### src/rtl/universal_register.sv
// universal_register: WIDTH-bit register with hold/load/shift/rotate/inc/dec modes, carry and zero flags
module universal_register #(
  parameter int WIDTH = 8,
  parameter logic [31:0] RESET_VAL = 32'd0,
  parameter bit SATURATE = 1'b0
) (
  input  logic             clk,
  input  logic             clear_n,
  input  logic             en,
  input  logic [2:0]       mode,
  input  logic [WIDTH-1:0] d,
  input  logic             sin,
  output logic [WIDTH-1:0] q,
  output logic             cout,
  output logic             zero
);
  logic [WIDTH-1:0] q_nx;
  logic             c_nx;
  logic [WIDTH:0]   sum;
  logic [WIDTH:0]   diff;
  logic             ones;
  assign sum  = {1'b0, q} + 1'b1;
  assign diff = {1'b0, q} - 1'b1;
  assign ones = &q;
  assign zero = ~|q;
  // d and sin are only referenced by the modes that consume them
  always_comb begin
    q_nx = q;
    c_nx = cout;
    case (mode)
      3'b001: begin q_nx = d; c_nx = 1'b0; end
      3'b010: begin q_nx = {q[WIDTH-2:0], sin}; c_nx = q[WIDTH-1]; end
      3'b011: begin q_nx = {sin, q[WIDTH-1:1]}; c_nx = q[0]; end
      3'b100: begin q_nx = {q[WIDTH-2:0], q[WIDTH-1]}; c_nx = q[WIDTH-1]; end
      3'b101: begin q_nx = {q[0], q[WIDTH-1:1]}; c_nx = q[0]; end
      3'b110: begin
        q_nx = (SATURATE && ones) ? q : sum[WIDTH-1:0];
        c_nx = sum[WIDTH];
      end
      3'b111: begin
        q_nx = (SATURATE && zero) ? q : diff[WIDTH-1:0];
        c_nx = diff[WIDTH];
      end
      default: ;
    endcase
  end
  always_ff @(posedge clk or negedge clear_n)
    if (!clear_n) begin
      q    <= RESET_VAL[WIDTH-1:0];
      cout <= 1'b0;
    end else if (en) begin
      q    <= q_nx;
      cout <= c_nx;
    end
endmodule
### config.mk
export PLATFORM = ihp-sg13g2
export DESIGN_NAME = universal_register
export DESIGN_NICKNAME = d
export VERILOG_FILES = /design/src/rtl/universal_register.sv
export SDC_FILE = /design/constraint.sdc
export NUM_CORES = 1
export LEC_CHECK = 0
export BUFFER_PORTS_ARGS = -buffer_cell sg13g2_buf_4
export CAP_MARGIN = 5
export CORE_UTILIZATION = 50
export CTS_BUF_LIST = sg13g2_buf_4
export CTS_CLUSTER_SIZE = 5
export DETAILED_ROUTE_END_ITERATION = 12
export MAX_ROUTING_LAYER = Metal4
export PLACE_DENSITY_LB_ADDON = 0.15
export SYNTH_ARGS = -nofsm -noshare
export SYNTH_HDL_FRONTEND = slang
export SYNTH_SLANG_ARGS = --single-unit
export TNS_END_PERCENT = 1
### constraint.sdc
create_clock -name clk -period 1.9 [get_ports clk]
set_input_delay 0.19 -clock clk [delete_from_list [all_inputs] [get_ports clk]]
set_output_delay 0.19 -clock clk [all_outputs]
set_load 0.05 [all_outputs]
# == After elaboration in Yosys (flattened, before gate mapping) ==
# Index checks and enable logic that the tools add are counted.
# Widths: inputs -> output; s select.
# word_totals
ff_bits,9
in_bits,15
output_inout_bits,10
word_cells,21
# op_classes
n_addsub,2
n_eq_ne,7
mux,2
n_reduce_logical,8
# op_table
cell,n
$pmux 8 s7,1
$eq 3x3->1 const B,4
$add 8x1->9 const B,1
$sub 8x1->9 const B,1
$reduce_or 8->1,1
$reduce_bool 7->1,1
$eq 3x2->1 const B,2
$pmux 1 s5,1
$reduce_bool 5->1,1
$reduce_and 2->1,2
$reduce_or 2->1,2
$eq 3x1->1 const B,1
$logic_not 1->1,1

# == Longest topological paths before layout ==
# Gate-level depths: netlist of run 1.
# depth
ltp_word,4
ltp_mapped,7
depth_no_buf,5

# == Worst setup path before layout of run 1 ==
# No wires, ideal clock.
# synth_path
path_kind,register -> register
from,register q[0]
to,register cout
setup_ns,0.130
t_arrival_ns,1.267
required_time_ns,1.770
slack_ns,0.503
stages_incl_launch_ff,7
n_path_buf,1
period_less_slack_ns,1.397
path_cell_list,dfrbpq_1 > buf_16 > nor4_2 > nand3_1 > inv_1 > a221oi_1 > a22oi_1
# synth_between
elab_chain_cells,2
elab_cells_between_ends,3
cone_classes,add/sub: 2; mux: 1
# synth_rtl
element,line,text
start: declaration,13,"output logic [WIDTH-1:0] q,"
start signal: assignment,49,q <= RESET_VAL[WIDTH-1:0];
start signal: assignment,52,q <= q_nx;
$add 8x1->9 / $sub 8x1->9 (equally long branches),"22, 23",
$pmux 1 s5 (*),30,case (mode)
end signal: assignment,53,cout <= c_nx;
end: declaration,14,"output logic cout,"
# Every way passes the cells marked *; elsewhere a longest branch is shown, timed or not.
# A chain may end at the register's enable or synchronous reset.

# == Final worst setup path of run 1 ==
# layout_path
from,register q[2]
to,output zero
# layout_between
elab_chain_cells,2
# layout_rtl
element,line,text
$reduce_or 8->1,25,assign zero = ~|q;
$logic_not 1->1,25,
end: declaration,15,output logic zero
# No other way between the ends.

==> results.cfg, run 1 <==
[timing]
tightest_slew_ns = 0.349
setup_viol = 0
rsz0062_at_grt = no
tns_ns = 0
finalHoldViolations = 0
finClkSkew_ns = 0.00193
max-slew-margin-rel_pct = 86.1
drv_fanout = 0
fmax_mhz = 720
slew_violations = 0
period_share_pct = 73.1
period_minus_slack_ns = 1.39

[routing]
vias = 1250
avgViaCountPerCell = 6.44
drcViolationCount = 0
firstDrtPassIters = 4
antenna_left = 0
wl_per_cell_um = 21.5
drt_wl_total_um = 4160
first_iter_violations = 90

[final_layout]
mostFrequentLayoutCells = buf_4 (27), buf_1 (16), inv_1 (15), nand2_1 (14), nor2_1 (13)
fill_cells = 225
drive_above_1_share_pct = 16.5
final_common_cell = buf_4
synthToLayoutAreaGrowth_pct = 16.5
nets = 210
multi_input_area_mm2 = 0.00128
register_area_um2 = 441
utilization_pct = 61.2
fin_cells = 194
diodes = 0

[global_route]
antenna_found_initial = 0
grt_pass1_wl_um = 7120
grt_max_degree = 9
globalRouteTotalUtil_pct = 9.12
grt-ovfl-total = 0
grt_pass1_vias = 1230

[logic_synthesis]
synth_cell_types = 34
synth_top_area_cell = dfrbpq_1
syn_nets = 177
synth_ff_type = dfrbpq_1
netlist_area_mm2 = 0.00198
synthCells = 162
synth_top_area_share_pct = 22.2
yosys_warnings = 1
seq_area_frac_synth_pct = 22.2
syn_area_per_cell_um2 = 12.2
ys_ff_latch = 9
synthTopCellsByArea = dfrbpq_1 (22%), a221oi_1 (8.1%), o21ai_1 (5.5%)

[clock_network]
cts_resized = 0
cts_setup_buffers = 0
clock_path_buffers = 2
cts_hold_buf = 0
clk_latency_ns = 0.16
cts-root-buf = buf_4
clk_pin_slew_ns = 0.04
cts_tree = done
cts_made_buffers = 3
cts.sinks = 9
htreeDepth = 1

[die]
core_area_mm2 = 0.00377
die_h_um = 98.0
taps = 0
die_w_um = 98.0
fp-row-count = 16
io_pins = 25
die_area_mm2 = 0.00960
start_util_pct = 52.5

[run]
cap_violations = 0

[critical_path]
worst_setup_path_end_kind = output port
cp_max_fo = 8
worst-endpoint-required_ns = 1.71
critPathKind = register to output port
critPathLaunchType = register
arrival_ns = 1.20

[pwr]
report.power.total_mw = 0.819
power_density_mw_per_mm2 = 355
ir_worst_vdd_mv = 1.33
leakage_nw = 101

[place]
hpwl_um = 3410
dp_cells = 190
place.port_buffers = 24
gp_congestion = 0.609

[hold_path]
hp-class = input pin to asynchronous set/reset pin

[run_status]
run_status = finished clean
-- logic make-up after synthesis --
family	Yosys count	synth area share, %
muxes	1	0.915
DFF	9	22.2
and+or+nand+nor	77	35.5
AOI/OAI and AO/OA	46	25.9
buffers and inverters	26	13.3
xor gates and xnor gates	3	2.20
-- synth_stat cells (2+ instances only) --
master and count:
nor3_1 9, nand3_1 9, or2_1 2, a21oi_1 10, a22oi_1 7, buf_1 4, and2_1 3, xnor2_1 2
nor2b_1 8, a221oi_1 11, o21ai_1 12, buf_2 3, buf_8 3, nor2_1 13, nand2b_1 5, dfrbpq_1 9
and3_1 2, nand4_1 2, inv_1 14, nand2_1 14, nor4_1 3, a21o_1 5
-- power by group --
| part | switching, mW | internal [mW] |
|---|---|---|
| clock | 0.0403 | 0.0593 |
| sequential | 0.0385 | 0.310 |
| combinational | 0.223 | 0.147 |
| total | 0.302 | 0.517 |
-- metrics by stage --
stage	cell area [um^2]	hold WS (ns)	setup slack, ns
floorplan	1980	0.287	0.503
global placement	2260	0.289	0.660
detailed placement	2260	0.295	0.615
CTS	2310	0.207	0.527
global route	2310	0.203	0.444
finish	2310	0.208	0.511
-- registers in the layout (all words and copies together) (netlist names) --
register	count
cout	1
q	8
-- layer usage --
layer   share of wire, %  wire, um  vias to the layer above  GRT usage, %
Metal1                 -         -                      651             -
Metal2                52      2170                      567          17.3
Metal3                45      1860                       32          9.71
Metal4               3.0       126                        0         0.157
Metal5                 0         0                        -             -
-- worst paths after layout --
check	start	to	slack (ns)	cells after the start
max	q[2]	zero	0.51	4
min	clear_n	q[1]	0.21	1
max reg2reg	q[2]	q[7]	0.67	5
min reg2reg	cout	cout	0.30	2
max in group asynchronous	clear_n	q[6]	1.45	2
min in group clk	cout	cout	0.30	2
-- worst max-delay path: stages (launching register included) --
cell and delay, ns:
dfrbpq_1 0.25, nor4_2 0.35, nand3_1 0.20, inv_1 0.09
buf_4 0.14
-- final cells by class --
class / count / share of cell area, %
Clock buffer: 3 / 1.89
Sequential cell: 9 / 19.1
Inverter: 14 / 3.30
Multi-Input combinational cell: 127 / 55.4
Clock inverter: 1 / 0.236
Timing Repair Buffer: 40 / 20.1
Power figures use the tool's default switching activity.
==> run 2, diff against run 1 <==
--- a/config.mk
+++ b/config.mk
@@ -5,12 +5,14 @@
 export SDC_FILE = /design/constraint.sdc
 export NUM_CORES = 1
 export LEC_CHECK = 0
+export ABC_AREA = 1
 export BUFFER_PORTS_ARGS = -buffer_cell sg13g2_buf_4
 export CAP_MARGIN = 5
-export CORE_UTILIZATION = 50
+export CORE_AREA = 18 18 81 84
 export CTS_BUF_LIST = sg13g2_buf_4
 export CTS_CLUSTER_SIZE = 5
 export DETAILED_ROUTE_END_ITERATION = 12
+export DIE_AREA = 0 0 99 102
 export MAX_ROUTING_LAYER = Metal4
 export PLACE_DENSITY_LB_ADDON = 0.15
 export SYNTH_ARGS = -nofsm -noshare
==> constraint.sdc (replaced) <==
create_clock -name clk -period 1.15 [get_ports clk]
set_input_delay 0.115 -clock clk [delete_from_list [all_inputs] [get_ports clk]]
set_output_delay 0.115 -clock clk [all_outputs]
set_load 0.05 [all_outputs]
==> results.cfg, run 2 <==
[final_layout]
synthToLayoutAreaGrowth_pct = 38.0
top_register = q
mostFrequentLayoutCells = nand2_1 (28), buf_4 (26), buf_1 (25), nor2_1 (17), inv_1 (16)
largest_reg_flops = 8
fill_cells = 245
drive_above_1_share_pct = 26.4
nets = 213
register_area_um2 = 448
diodes = 0
multi_input_area_mm2 = 0.00108
final_common_cell = nand2_1
top_regs = q (8), cout (1)

[global_route]
grt_pass1_vias = 1133
globalRouteTotalUtil_pct = 8.18
grt_max_degree = 9
antenna_found_initial = 0
grt-ovfl-total = 0
grt_pass1_wl_um = 6660

[logic_synthesis]
synth_top_area_share_pct = 27.3
synthCells = 145
syn_area_per_cell_um2 = 11.1
ys_ff_latch = 9
seq_area_frac_synth_pct = 27.3
netlist_area_mm2 = 0.00161
syn_nets = 160
synth_ff_type = dfrbpq_1
yosysMostFrequentCell = nand2_1
synthTopCellsByArea = dfrbpq_1 (27%), nand2_1 (14%), nor2_1 (8.1%)
yosys_warnings = 1
synth_cell_types = 24
synth_common_cells = nand2_1 (31), nor2_1 (18), inv_1 (15), nand3_1 (13)
synth_top_area_cell = dfrbpq_1

[critical_path]
worst-endpoint-required_ns = 1.03
arrival_ns = 1.00
cp_max_fo = 5
critPathKind = register to output port
worst_setup_path_end_kind = output port
critPathLaunch = q[1]
reg2reg_from = q[1]
critPathLaunchType = register

[timing]
tightest_slew_ns = 0.356
postLayoutSetupSlackWorst_ns = 0.0396
finClkSkew_ns = 0.00383
finalHoldViolations = 0
fmax_mhz = 901
period_minus_slack_ns = 1.11
period_share_pct = 96.6
setup_viol = 0
slew_violations = 0
tns_ns = 0
rsz0062_at_grt = yes
drv_fanout = 0
max-slew-margin-rel_pct = 85.8

[clock_network]
clk_pin_slew_ns = 0.04
clk_latency_ns = 0.17
htreeDepth = 1
cts_made_buffers = 3
clock_path_buffers = 2
cts_hold_buf = 0
cts.sinks = 9
cts_tree = done
cts-root-buf = buf_4

[die]
io_pins = 25
core_area_mm2 = 0.00401
die_h_um = 102
die_w_um = 99
taps = 0
start_util_pct = 40.3
die_area_mm2 = 0.0101
fp-row-count = 17

[routing]
firstDrtPassIters = 4
wl_per_cell_um = 21.7
vias = 1180
antenna_left = 0
first_iter_violations = 129
wl_metal3_um = 1900
metal2Wirelength_um = 2020
route.top_layer_used = Metal4
drcViolationCount = 0
wl_metal4_um = 348
drt_wl_total_um = 4270
avgViaCountPerCell = 5.99

[hold_path]
hp-class = input pin to asynchronous set/reset pin

[pwr]
leakage_nw = 121
ir_worst_vdd_mv = 5.81
power_density_mw_per_mm2 = 543

[place]
hpwl_um = 3280
place.port_buffers = 24
post-place-ws_ns = 0.0473
gp_congestion = 0.615

[run_status]
run_status = finished clean

[run]
cap_violations = 0
-- run 2: cell types whose count changed after synthesis, moves of 4 or more --
cell and change:
nand2_1 +17, nand3_1 +4, o21ai_1 -4, a21o_1 -4, a221oi_1 -8, nor2_1 +5
-- run 2: final timing paths --
path | to | slack [ns] | cells past startpoint
max in group asynchronous | q[7] | 0.72 | 2
min in group clk | q[3] | 0.23 | 5
setup reg to reg | cout | 0.06 | 10
setup / recovery | zero | 0.04 | 6
hold / removal | q[0] | 0.11 | 1
hold reg to reg | cout | 0.32 | 2
-- run 2: logic make-up after synthesis --
family | after synthesis | synth area share, %
buf+inv | 20 | 7.75
simple gates | 91 | 49.2
compound gates | 25 | 15.7
flops | 9 | 27.3
-- run 2: stage by stage --
step	power, mW	cell area (um^2)	cells	hold WS (ns)	utilization (%)
floorplan	0.818	1630	145	0.212	-
global placement	0.998	2060	182	0.287	51.4
detailed placement	1.00	2060	182	0.288	51.4
CTS	1.19	2160	191	0.103	53.8
global route	1.28	2230	197	0.0973	55.6
finish	1.21	2230	197	0.110	55.6
-- run 2: report_power, final --
| part | total, mW | switching [mW] | internal [mW] |
|---|---|---|---|
| registers | 0.535 | 0.0417 | 0.493 |
| logic | 0.494 | 0.304 | 0.189 |
| clock network | 0.181 | 0.0824 | 0.0985 |
-- run 2: final cells by class --
class                      instances  share of cell area, %
timing repair buffer              50                   24.6
inverter                          18                   4.80
clock buffer                       3                   1.95
clock inverter                     1                  0.244
sequential                         9                   20.1
multi-input combinational        116                   48.3
-- run 2: critical path: stages, from the launching register on --
cell      delay (ns)
dfrbpq_2        0.21
nor2_2          0.10
nand3_1         0.12
nor3_2          0.12
nand2_2         0.08
nor2_2          0.09
buf_8           0.11
-- run 2: layer usage --
layer,track usage [%],vias to the layer above
Metal1,-,601
Metal2,14.9,516
Metal3,9.36,63
Metal4,0,0
Metal5,-,-
-- run 2: timing repair --
action / in CTS / in global routing
gates resized for setup: 1 / 6
pin swaps: 2 / 6
endpoints found under the hold margin: 0 / 0
setup buffers: 5 / 6
setup endpoints to repair: 1 / 5
==> run 3, diff against run 2 <==
--- a/config.mk
+++ b/config.mk
@@ -8,11 +8,12 @@
 export ABC_AREA = 1
 export BUFFER_PORTS_ARGS = -buffer_cell sg13g2_buf_4
 export CAP_MARGIN = 5
-export CORE_AREA = 18 18 81 84
+export CELL_PAD_IN_SITES_DETAIL_PLACEMENT = 0
+export CELL_PAD_IN_SITES_GLOBAL_PLACEMENT = 1
+export CORE_UTILIZATION = 37
 export CTS_BUF_LIST = sg13g2_buf_4
 export CTS_CLUSTER_SIZE = 5
 export DETAILED_ROUTE_END_ITERATION = 12
-export DIE_AREA = 0 0 99 102
 export MAX_ROUTING_LAYER = Metal4
 export PLACE_DENSITY_LB_ADDON = 0.15
 export SYNTH_ARGS = -nofsm -noshare
==> results.cfg, run 3 (synthesized netlist as in run 2, its figures left out) <==
[die]
fp-row-count = 17
start_util_pct = 38.2
die_w_um = 101
taps = 0
die_area_mm2 = 0.0102
core_area_mm2 = 0.00423
die_h_um = 101
io_pins = 25

[timing]
setup_viol = 0
fmax_mhz = 899
slew_violations = 0
period_share_pct = 96.7
finalHoldViolations = 0
holdWs_ns = 0.126
drv_fanout = 0
period_minus_slack_ns = 1.11
finClkSkew_ns = 0.00653
rsz0062_at_grt = yes
tns_ns = 0
max-slew-margin-rel_pct = 86.7
tightest_slew_ns = 0.335

[routing]
avgViaCountPerCell = 5.78
first_iter_violations = 39
drcViolationCount = 0
antenna_left = 0
firstDrtPassIters = 4
drt_wl_total_um = 4340
wl_per_cell_um = 22.0
vias = 1138

[run]
cap_violations = 0

[final_layout]
synthToLayoutAreaGrowth_pct = 37.8
largest_reg_flops = 8
mostFrequentLayoutCells = nand2_1 (29), buf_4 (26), buf_1 (23), nor2_1 (17), inv_1 (15)
fin_cells = 197
diodes = 0
stdcell_area_mm2 = 0.00222
final_common_cell = nand2_1
top_register = q
nets = 213
drive_above_1_share_pct = 26.9
top_regs = q (8), cout (1)

[global_route]
grt_pass1_vias = 1168
grt-ovfl-total = 0
grt_max_degree = 9
grt_pass1_wl_um = 7110
globalRouteTotalUtil_pct = 8.25
antenna_found_initial = 0

[critical_path]
crit_family = simple AND/OR/NAND/NOR gates
crit_chain = nand3_1 -> nor4_2 -> nand3_1 -> nand3_1 -> nor2b_2 -> nor2b_2
regToRegSetupSlack_ns = 0.04
critPathLaunchType = register
critPathKind = register to register
arrival_ns = 1.17
worst_r2r_path_depth = 6
critical_path_depth = 6
worst_path_max_delay_cell = nor4_2
r2r-end = q[7]
reg2reg_from = q[1]
cp_max_fo = 5
crit_path_frequent_cell = nand3_1
crit_path_max_incr_delay_ns = 0.23
worst-endpoint-required_ns = 1.21
worst_setup_path_end_kind = register
path_buf_inv = 0

[pwr]
power_density_mw_per_mm2 = 547
ir_worst_vdd_mv = 3.44
leakage_nw = 132

[clock_network]
cts-root-buf = buf_4
clk_pin_slew_ns = 0.05
cts_made_buffers = 3
htreeDepth = 1
clk_latency_ns = 0.17
cts_tree = done
cts.sinks = 9
clock_path_buffers = 2

[place]
placed_area_mm2 = 0.00205
place.port_buffers = 24
hpwl_um = 3310
gp_congestion = 0.623
dp_cells = 180

[run_status]
run_status = finished clean

[hold_path]
hp-class = input pin to asynchronous set/reset pin
==> run 3: cell types whose count changed in the layout (fill, tap and decap cells not counted) <==
cell     before  now
buf_1        25   23
buf_2         1    3
a21oi_1       8    9
a21oi_2       1    0
inv_1        16   15
inv_2         2    3
nand2_1      28   29
nand2_2       5    4
==> run 3: where the power goes <==
group	total, mW	switching (mW)	internal, mW
clock	0.182	0.0832	0.0985
sequential	0.534	0.0408	0.493
combinational	0.501	0.307	0.194
==> run 3: what timing repair did <==
item                       CTS  global route
setup endpoints to repair    1             7
cloned                       0             0
pin swaps                    3             6
setup buffers                2            11
hold buffers                 0             0
resized for setup            3             4
==> run 3: area by class of cell <==
class / count / area [um^2]
fill: 275 / 2000
inverter: 18 / 109
timing repair buffer: 50 / 552
clock buffer: 3 / 43.5
sequential: 9 / 448
clock inverter: 1 / 5.44
multi-input combinational: 116 / 1070
==> run 3: stage by stage <==
step / worst slack, ns / util [%] / power (mW)
detailed placement: 0.0837 / 48.5 / 0.999
global route: -0.0514 / 52.6 / 1.28
finish: 0.0378 / 52.6 / 1.22
global placement: 0.0872 / 48.5 / 0.997
floorplan: -0.0304 / - / 0.818
CTS: 0.00706 / 50.3 / 1.19
==> run 3: how the worst max path moves through the flow <==
stage | startpoint | to | slack, ns
2_1_floorplan | q[0] | cout | -0.03
3_3_place_gp | q[2] | cout | 0.09
3_5_place_dp | q[2] | cout | 0.08
4_1_cts | q[1] | zero | 0.007
5_1_grt | q[1] | q[7] | -0.05
6_report | q[1] | q[7] | 0.04
==> run 3: routing by layer <==
layer   vias to the layer above  wire [um]  GRT usage (%)
Metal2                      519       2230           15.1
Metal3                       21       1970           8.88
Metal5                        -          0              -
Metal4                        0        144          0.520
Metal1                      598          -              -
